File: src/rtl/multicycle_controller_if.sv
// Control/status bundle between the multi-cycle controller (master) and the shared datapath (slave).
// instruction/zero/dmem_ready flow toward the controller; every strobe and select flows out.
interface multicycle_controller_if #(
  parameter int ALUOP_W = 4
);
  logic [31:0]        instruction;
  logic               zero;
  logic               dmem_ready;
  logic               pc_write;
  logic               pc_src;
  logic               ir_write;
  logic               reg_write;
  logic [1:0]         wb_sel;
  logic               alu_src_a;
  logic               alu_src_b;
  logic [ALUOP_W-1:0] alu_op;
  logic [2:0]         imm_sel;
  logic               dmem_req;
  logic               dmem_we;
  logic               halted;
  logic               fault;
  logic [31:0]        retired;

  modport master (
    input  instruction, zero, dmem_ready,
    output pc_write, pc_src, ir_write, reg_write, wb_sel, alu_src_a, alu_src_b,
           alu_op, imm_sel, dmem_req, dmem_we, halted, fault, retired
  );

  modport slave (
    output instruction, zero, dmem_ready,
    input  pc_write, pc_src, ir_write, reg_write, wb_sel, alu_src_a, alu_src_b,
           alu_op, imm_sel, dmem_req, dmem_we, halted, fault, retired
  );
endinterface

File: src/rtl/multicycle_controller.sv
// Multi-cycle RV32I-subset sequencer: FETCH/DECODE/EXEC/MEM/WB/HALT driving the shared datapath.
// Strobes/selects decode from the registered state plus the latched instruction.
module multicycle_controller #(
  parameter int ALUOP_W     = 4,
  parameter int MEM_TIMEOUT = 255
) (
  input  logic                     clk,
  input  logic                     reset,
  multicycle_controller_if.master  bus
);

  typedef enum logic [2:0] {
    S_FETCH  = 3'd0,
    S_DECODE = 3'd1,
    S_EXEC   = 3'd2,
    S_MEM    = 3'd3,
    S_WB     = 3'd4,
    S_HALT   = 3'd5
  } state_t;

  localparam logic [ALUOP_W-1:0] ALU_ADD  = ALUOP_W'(0);
  localparam logic [ALUOP_W-1:0] ALU_SUB  = ALUOP_W'(1);
  localparam logic [ALUOP_W-1:0] ALU_AND  = ALUOP_W'(2);
  localparam logic [ALUOP_W-1:0] ALU_OR   = ALUOP_W'(3);
  localparam logic [ALUOP_W-1:0] ALU_XOR  = ALUOP_W'(4);
  localparam logic [ALUOP_W-1:0] ALU_SLL  = ALUOP_W'(5);
  localparam logic [ALUOP_W-1:0] ALU_SRL  = ALUOP_W'(6);
  localparam logic [ALUOP_W-1:0] ALU_SRA  = ALUOP_W'(7);
  localparam logic [ALUOP_W-1:0] ALU_SLT  = ALUOP_W'(8);
  localparam logic [ALUOP_W-1:0] ALU_SLTU = ALUOP_W'(9);

  localparam logic [7:0] CNT_LAST = 8'(MEM_TIMEOUT - 1);

  state_t      state_q, state_d;
  logic [7:0]  cnt_q, cnt_d;
  logic        fault_q, fault_d;
  logic [31:0] retired_q, retired_d;

  logic [6:0] opcode;
  logic [2:0] funct3;
  logic       f7b5;
  logic       is_r, is_i, is_ld, is_st, is_br, is_jal, is_lui, is_sys, br_ok, legal;
  logic [ALUOP_W-1:0] alu_fn;

  assign opcode = bus.instruction[6:0];
  assign funct3 = bus.instruction[14:12];
  assign f7b5   = bus.instruction[30];

  assign is_r   = (opcode == 7'b0110011);
  assign is_i   = (opcode == 7'b0010011);
  assign is_ld  = (opcode == 7'b0000011);
  assign is_st  = (opcode == 7'b0100011);
  assign is_br  = (opcode == 7'b1100011);
  assign is_jal = (opcode == 7'b1101111);
  assign is_lui = (opcode == 7'b0110111);
  assign is_sys = (opcode == 7'b1110011);
  assign br_ok  = is_br && (funct3 == 3'b000 || funct3 == 3'b001);
  assign legal  = is_r || is_i || is_ld || is_st || br_ok || is_jal || is_lui;

  // funct7[5] selects SUB only for register-register; for immediates it only matters on shifts.
  always_comb begin
    alu_fn = ALU_ADD;
    case (funct3)
      3'b000:  alu_fn = (is_r && f7b5) ? ALU_SUB : ALU_ADD;
      3'b001:  alu_fn = ALU_SLL;
      3'b010:  alu_fn = ALU_SLT;
      3'b011:  alu_fn = ALU_SLTU;
      3'b100:  alu_fn = ALU_XOR;
      3'b101:  alu_fn = f7b5 ? ALU_SRA : ALU_SRL;
      3'b110:  alu_fn = ALU_OR;
      default: alu_fn = ALU_AND;
    endcase
  end

  always_comb begin
    state_d   = state_q;
    cnt_d     = cnt_q;
    fault_d   = fault_q;
    retired_d = retired_q;
    case (state_q)
      S_FETCH: state_d = S_DECODE;
      S_DECODE: begin
        if (is_sys) begin
          state_d = S_HALT;
        end else if (!legal) begin
          state_d = S_HALT;
          fault_d = 1'b1;
        end else begin
          state_d = S_EXEC;
        end
      end
      S_EXEC: begin
        cnt_d = 8'd0;
        if (is_ld || is_st) begin
          state_d = S_MEM;
        end else if (is_r || is_i || is_lui) begin
          state_d = S_WB;
        end else begin
          state_d   = S_FETCH;
          retired_d = retired_q + 32'd1;
        end
      end
      S_MEM: begin
        if (bus.dmem_ready) begin
          if (is_st) begin
            state_d   = S_FETCH;
            retired_d = retired_q + 32'd1;
          end else begin
            state_d = S_WB;
          end
        end else if (cnt_q == CNT_LAST) begin
          state_d = S_HALT;
          fault_d = 1'b1;
        end else begin
          cnt_d = cnt_q + 8'd1;
        end
      end
      S_WB: begin
        state_d   = S_FETCH;
        retired_d = retired_q + 32'd1;
      end
      default: state_d = S_HALT;
    endcase
  end

  always_ff @(posedge clk or posedge reset) begin
    if (reset) begin
      state_q   <= S_FETCH;
      cnt_q     <= 8'd0;
      fault_q   <= 1'b0;
      retired_q <= 32'd0;
    end else begin
      state_q   <= state_d;
      cnt_q     <= cnt_d;
      fault_q   <= fault_d;
      retired_q <= retired_d;
    end
  end

  logic               pc_write_c, pc_src_c, ir_write_c, reg_write_c;
  logic [1:0]         wb_sel_c;
  logic               alu_src_a_c, alu_src_b_c;
  logic [ALUOP_W-1:0] alu_op_c;
  logic [2:0]         imm_sel_c;
  logic               dmem_req_c, dmem_we_c, halted_c;

  always_comb begin
    pc_write_c  = 1'b0;
    pc_src_c    = 1'b0;
    ir_write_c  = 1'b0;
    reg_write_c = 1'b0;
    wb_sel_c    = 2'd0;
    alu_src_a_c = 1'b0;
    alu_src_b_c = 1'b0;
    alu_op_c    = ALU_ADD;
    imm_sel_c   = 3'd0;
    dmem_req_c  = 1'b0;
    dmem_we_c   = 1'b0;
    halted_c    = 1'b0;

    // ALU operands stay put through MEM/WB so the address/result remains valid downstream.
    if (state_q == S_EXEC || state_q == S_MEM || state_q == S_WB) begin
      alu_src_a_c = is_jal;
      alu_src_b_c = is_i || is_ld || is_st || is_jal || is_lui;
      if (is_r || is_i) alu_op_c = alu_fn;
      else if (is_br)   alu_op_c = ALU_SUB;
      if (is_st)        imm_sel_c = 3'd1;
      else if (is_br)   imm_sel_c = 3'd2;
      else if (is_lui)  imm_sel_c = 3'd3;
      else if (is_jal)  imm_sel_c = 3'd4;
    end

    case (state_q)
      S_FETCH: ir_write_c = 1'b1;
      S_EXEC: begin
        if (is_br) begin
          pc_write_c = 1'b1;
          pc_src_c   = funct3[0] ? !bus.zero : bus.zero;
        end else if (is_jal) begin
          pc_write_c  = 1'b1;
          pc_src_c    = 1'b1;
          reg_write_c = 1'b1;
          wb_sel_c    = 2'd2;
        end
      end
      S_MEM: begin
        dmem_req_c = 1'b1;
        dmem_we_c  = is_st;
        pc_write_c = is_st && bus.dmem_ready;
      end
      S_WB: begin
        reg_write_c = 1'b1;
        pc_write_c  = 1'b1;
        wb_sel_c    = is_ld ? 2'd1 : (is_lui ? 2'd3 : 2'd0);
      end
      S_HALT: halted_c = 1'b1;
      default: ;
    endcase
  end

  assign bus.pc_write  = pc_write_c;
  assign bus.pc_src    = pc_src_c;
  assign bus.ir_write  = ir_write_c;
  assign bus.reg_write = reg_write_c;
  assign bus.wb_sel    = wb_sel_c;
  assign bus.alu_src_a = alu_src_a_c;
  assign bus.alu_src_b = alu_src_b_c;
  assign bus.alu_op    = alu_op_c;
  assign bus.imm_sel   = imm_sel_c;
  assign bus.dmem_req  = dmem_req_c;
  assign bus.dmem_we   = dmem_we_c;
  assign bus.halted    = halted_c;
  assign bus.fault     = fault_q;
  assign bus.retired   = retired_q;

endmodule

File: src/flat_wrapper.sv
// flat-port wrapper written by rule: the top's interface ports become plain ports
module multicycle_controller_flat 
#(
  parameter int ALUOP_W     = 4,
  parameter int MEM_TIMEOUT = 255
)
  (clk, reset, bus_instruction, bus_zero, bus_dmem_ready, bus_pc_write, bus_pc_src, bus_ir_write, bus_reg_write, bus_wb_sel, bus_alu_src_a, bus_alu_src_b, bus_alu_op, bus_imm_sel, bus_dmem_req, bus_dmem_we, bus_halted, bus_fault, bus_retired);
  multicycle_controller_if #(.ALUOP_W(ALUOP_W)) bus_i ();
  input  logic clk;
  input  logic reset;
  input wire logic [$bits(bus_i.instruction)-1:0] bus_instruction;
  input wire logic [$bits(bus_i.zero)-1:0] bus_zero;
  input wire logic [$bits(bus_i.dmem_ready)-1:0] bus_dmem_ready;
  output wire logic [$bits(bus_i.pc_write)-1:0] bus_pc_write;
  output wire logic [$bits(bus_i.pc_src)-1:0] bus_pc_src;
  output wire logic [$bits(bus_i.ir_write)-1:0] bus_ir_write;
  output wire logic [$bits(bus_i.reg_write)-1:0] bus_reg_write;
  output wire logic [$bits(bus_i.wb_sel)-1:0] bus_wb_sel;
  output wire logic [$bits(bus_i.alu_src_a)-1:0] bus_alu_src_a;
  output wire logic [$bits(bus_i.alu_src_b)-1:0] bus_alu_src_b;
  output wire logic [$bits(bus_i.alu_op)-1:0] bus_alu_op;
  output wire logic [$bits(bus_i.imm_sel)-1:0] bus_imm_sel;
  output wire logic [$bits(bus_i.dmem_req)-1:0] bus_dmem_req;
  output wire logic [$bits(bus_i.dmem_we)-1:0] bus_dmem_we;
  output wire logic [$bits(bus_i.halted)-1:0] bus_halted;
  output wire logic [$bits(bus_i.fault)-1:0] bus_fault;
  output wire logic [$bits(bus_i.retired)-1:0] bus_retired;
  assign bus_i.instruction = bus_instruction;
  assign bus_i.zero = bus_zero;
  assign bus_i.dmem_ready = bus_dmem_ready;
  assign bus_pc_write = bus_i.pc_write;
  assign bus_pc_src = bus_i.pc_src;
  assign bus_ir_write = bus_i.ir_write;
  assign bus_reg_write = bus_i.reg_write;
  assign bus_wb_sel = bus_i.wb_sel;
  assign bus_alu_src_a = bus_i.alu_src_a;
  assign bus_alu_src_b = bus_i.alu_src_b;
  assign bus_alu_op = bus_i.alu_op;
  assign bus_imm_sel = bus_i.imm_sel;
  assign bus_dmem_req = bus_i.dmem_req;
  assign bus_dmem_we = bus_i.dmem_we;
  assign bus_halted = bus_i.halted;
  assign bus_fault = bus_i.fault;
  assign bus_retired = bus_i.retired;
  multicycle_controller #(.ALUOP_W(ALUOP_W), .MEM_TIMEOUT(MEM_TIMEOUT)) u_core (.clk(clk), .reset(reset), .bus(bus_i));
endmodule
File: config.mk
export PLATFORM = ihp-sg13g2
export DESIGN_NAME = multicycle_controller_flat
export DESIGN_NICKNAME = d
export VERILOG_FILES = /design/src/rtl/multicycle_controller_if.sv /design/src/rtl/multicycle_controller.sv /design/src/flat_wrapper.sv
export SDC_FILE = /design/constraint.sdc
export NUM_CORES = 1
export LEC_CHECK = 0
export BUFFER_PORTS_ARGS = -buffer_cell sg13g2_buf_2
export CAP_MARGIN = 20
export CORE_UTILIZATION = 47
export DETAILED_ROUTE_END_ITERATION = 7
export MAX_ROUTING_LAYER = Metal4
export PLACE_DENSITY = 0.88
export SLEW_MARGIN = 20
export SYNTH_ARGS = -nofsm -noshare
export SYNTH_HDL_FRONTEND = slang
export SYNTH_SLANG_ARGS = --single-unit
File: constraint.sdc
create_clock -name clk -period 1.15 [get_ports clk]
set_input_delay 0.115 -clock clk [delete_from_list [all_inputs] [get_ports clk]]
set_output_delay 0.115 -clock clk [all_outputs]
set_load 0.05 [all_outputs]
==> results.py <==
metrics = {
    "routing": {
        "wl_metal3_mm": 4.52,
        "dr.pass1.iters": 4,
        "dr_wl_metal4_mm": 1.25,
        "wirelength_mm": 12.6,
        "num_vias": 2755,
        "wirelength_metal2_mm": 6.84,
        "drc": 0,
        "initialDrtViolationCount": 309,
        "wl_per_cell_um": 28.2,
        "antenna_left": 0,
        "via_per_inst": 6.16,
    },
    "finish": {
        "utilization_pct": 72.7,
        "final_cells": 447,
        "final_nets": 478,
        "drive_gt1_share_pct": 42.1,
        "num_antenna_cells": 0,
        "syn_to_final_growth_pct": 49.2,
    },
    "grt": {
        "overflow": 0,
        "grt_max_degree": 9,
        "grt_pass1_vias": 2663,
        "grt_pass1_wl_mm": 18.1,
        "track_usage_pct": 12.8,
        "antenna_found_initial": 0,
    },
    "critical_path": {
        "start_kind": "flip-flop",
        "cp.arrival_ns": 1.31,
        "worst_path_largest_cell_delay_ns": 0.21,
        "cp_max_fo": 5,
        "endpoint_kind": "primary output",
        "critPathCapture": "bus_alu_op[1]",
        "ff2ff_setup_slack_ns": -0.26,
        "startpoint": "u_core.state_q[0]",
        "ff2ff_path_depth": 8,
        "path_class": "reg -> out",
        "required_ns": 1.03,
        "cp_slowest_cell": "dfrbpq_2",
        "crit_chain": "buf_1 -> buf_2 -> o21ai_1 -> nand3_1 -> buf_2 -> buf_1 -> nor2_2 -> buf_8",
        "regToRegEndpoint": "u_core.bus.retired[14]",
        "reg2reg_from": "u_core.state_q[1]",
    },
    "floorplan": {
        "io_pins": 87,
        "start_util_pct": 48.7,
        "die_h_um": 132,
        "rows": 25,
        "dieArea_um2": 17500,
        "core_um2": 9160,
        "nWellTaps": 0,
        "die_w_um": 132,
    },
    "synthesis": {
        "ys.flop_type": "dfrbpq_1",
        "synth_comb_area_leader": "simple AND/OR/NAND/NOR gates",
        "synth_top_area_share_pct": 48.3,
        "synth.area.top_cells": "dfrbpq_1 48%, xnor2_1 9.8%, nand3_1 4.5%, nor2_1 3.9%, nand2_1 3.6%",
        "synth_seq_cells": 44,
        "ys_types": 30,
        "yosysTopAreaCell": "dfrbpq_1",
        "syn-num-nets": 305,
        "avgSynthCellArea_um2": 16.6,
        "yosysMostFrequentCell": "dfrbpq_1",
        "synth_compound_area_share_pct": 7.27,
        "ys_seq_area_share_pct": 48.3,
        "synthMuxAreaShare_pct": 0,
        "yosys-top-cells-count": "44 x dfrbpq_1, 30 x xnor2_1, 24 x nor2_1",
        "synth_xor_area_share_pct": 13.0,
        "yosys.area_share.simple_pct": 26.1,
        "ys_warn_count": 1,
        "netlist_instances": 269,
        "syn_area_um2": 4460,
    },
    "hold_path": {
        "min_path_type": "in -> async",
    },
    "place": {
        "gp_congestion": 0.587,
        "pre_cts_slack_ns": -0.180,
        "numPortBuffers": 65,
        "post-dp-hpwl_mm": 7.68,
        "place_inst": 406,
    },
    "sta": {
        "fanout_violations": 0,
        "slew_headroom_pct": 89.8,
        "worst_slack_ns": -0.275,
        "fin_tns_setup_ns": -7.78,
        "fmax_mhz": 702,
        "finalCritPeriodShare_pct": 124,
        "final-setup-viol-count": 54,
        "clock_skew_ns": 0.0125,
        "final-hold-violation-count": 0,
        "worst_pin_slew_ns": 0.256,
        "rsz0062_at_grt": "true",
        "fin_crit_ns": 1.43,
        "holdWs_ns": 0.240,
        "slew_violations": 0,
    },
    "clock_tree": {
        "cts-buffers-inserted": 9,
        "cts_tree": "built",
        "numClockSinks": 44,
        "cts.clk_slew.worst_paths_ns": 0.06,
        "cts_buffer_depth": 2,
        "insertion_delay_ns": 0.24,
        "clockRootBuffer": "buf_4",
        "htree_levels": 3,
    },
    "power": {
        "power_density_nw_per_um2": 468,
        "ir_drop_mv": 4.37,
        "leakage_nw": 226,
    },
    "outcome": {
        "status": "finished, violations left",
        "violations": "setup timing",
    },
    "job": {
        "cap_violations": 0,
    },
}
==> area by class of cell <==
| type | instances | area (um2) |
|---|---|---|
| timing repair buffer | 171 | 1880 |
| sequential | 44 | 2200 |
| clock inverter | 4 | 21.8 |
| clock buffer | 12 | 152 |
| multi-input combinational | 201 | 2310 |
| inverter | 15 | 102 |
| fill | 346 | 2500 |
==> routing by layer <==
| layer | vias up | share of wire, % | track usage (%) |
|---|---|---|---|
| Metal1 | 1311 | - | - |
| Metal3 | 180 | 36 | 11.5 |
| Metal4 | 0 | 9.9 | 0.807 |
| Metal5 | - | 0 | - |
| Metal2 | 1264 | 54 | 26.6 |
==> through the flow <==
| step | area (um2) | power (W) |
|---|---|---|
| after global routing | 6660 | 0.00320 |
| final | 6660 | 0.00311 |
| after floorplan | 4630 | 0.00230 |
| after CTS | 6410 | 0.00309 |
| after detailed placement | 5680 | 0.00242 |
| after global placement | 5680 | 0.00241 |
==> registers in the layout, summed over array words and instances (netlist names) <==
signal	cells
u_core.state_q	3
u_core.bus.fault	1
u_core.bus.retired	32
u_core.cnt_q	8
==> worst max-delay path: cells and delay by family (launching register included) <==
kind / cells / cell delay [ns]
AOI/OAI and AO/OA: 1 / 0.17
and+or+nand+nor: 2 / 0.20
DFF: 1 / 0.21
buffers and inverters: 5 / 0.49
==> layout by cell type (no fill, tap or decap), drive strengths merged <==
master / Yosys / final
xnor2: 30 / 30
buf: 9 / 183
nor4: 4 / 4
or4: 1 / 1
nor3: 14 / 14
nand3: 22 / 22
nand2b: 4 / 4
nand3b: 2 / 2
and2: 10 / 10
o21ai: 10 / 10
xor2: 10 / 10
nor2: 24 / 24
nand4: 10 / 10
nand2: 22 / 22
a221oi: 3 / 3
dfrbpq: 44 / 44
nor2b: 4 / 4
a22oi: 3 / 3
inv: 15 / 19
and3: 3 / 3
a21o: 1 / 1
or2: 3 / 3
a21oi: 16 / 16
and4: 5 / 5
==> power by group <==
part / switching, W / internal (W)
Sequential: 0.0000205 / 0.00210
Clock: 0.000374 / 0.000328
Combinational: 0.000195 / 0.0000946
Total: 0.000590 / 0.00252
==> worst min-delay path by stage <==
stage	from	endpoint	slack, ns	depth (start not counted)
floorplan	bus_dmem_ready	u_core.state_q[2]	0.25	2
global placement	u_core.bus.retired[4]	u_core.bus.retired[4]	0.27	1
CTS	reset	u_core.cnt_q[7]	0.23	2
detailed placement	u_core.bus.retired[13]	u_core.bus.retired[13]	0.28	1
finish	reset	u_core.state_q[2]	0.24	2
global route	reset	u_core.state_q[2]	0.25	2
==> cells by family (layout without fill, tap and decap cells) <==
family / Yosys count / in the layout
buf+inv: 24 / 202
compound gates: 33 / 33
xor+xnor: 40 / 40
flops: 44 / 44
simple gates: 128 / 128
==> what timing repair did <==
action	4_1_cts	5_1_grt
resized for setup	70	40
setup endpoints to repair	49	62
setup buffers	22	14
hold buffers	0	0
pin swaps	27	23
(Power assumes the default switching activity.)
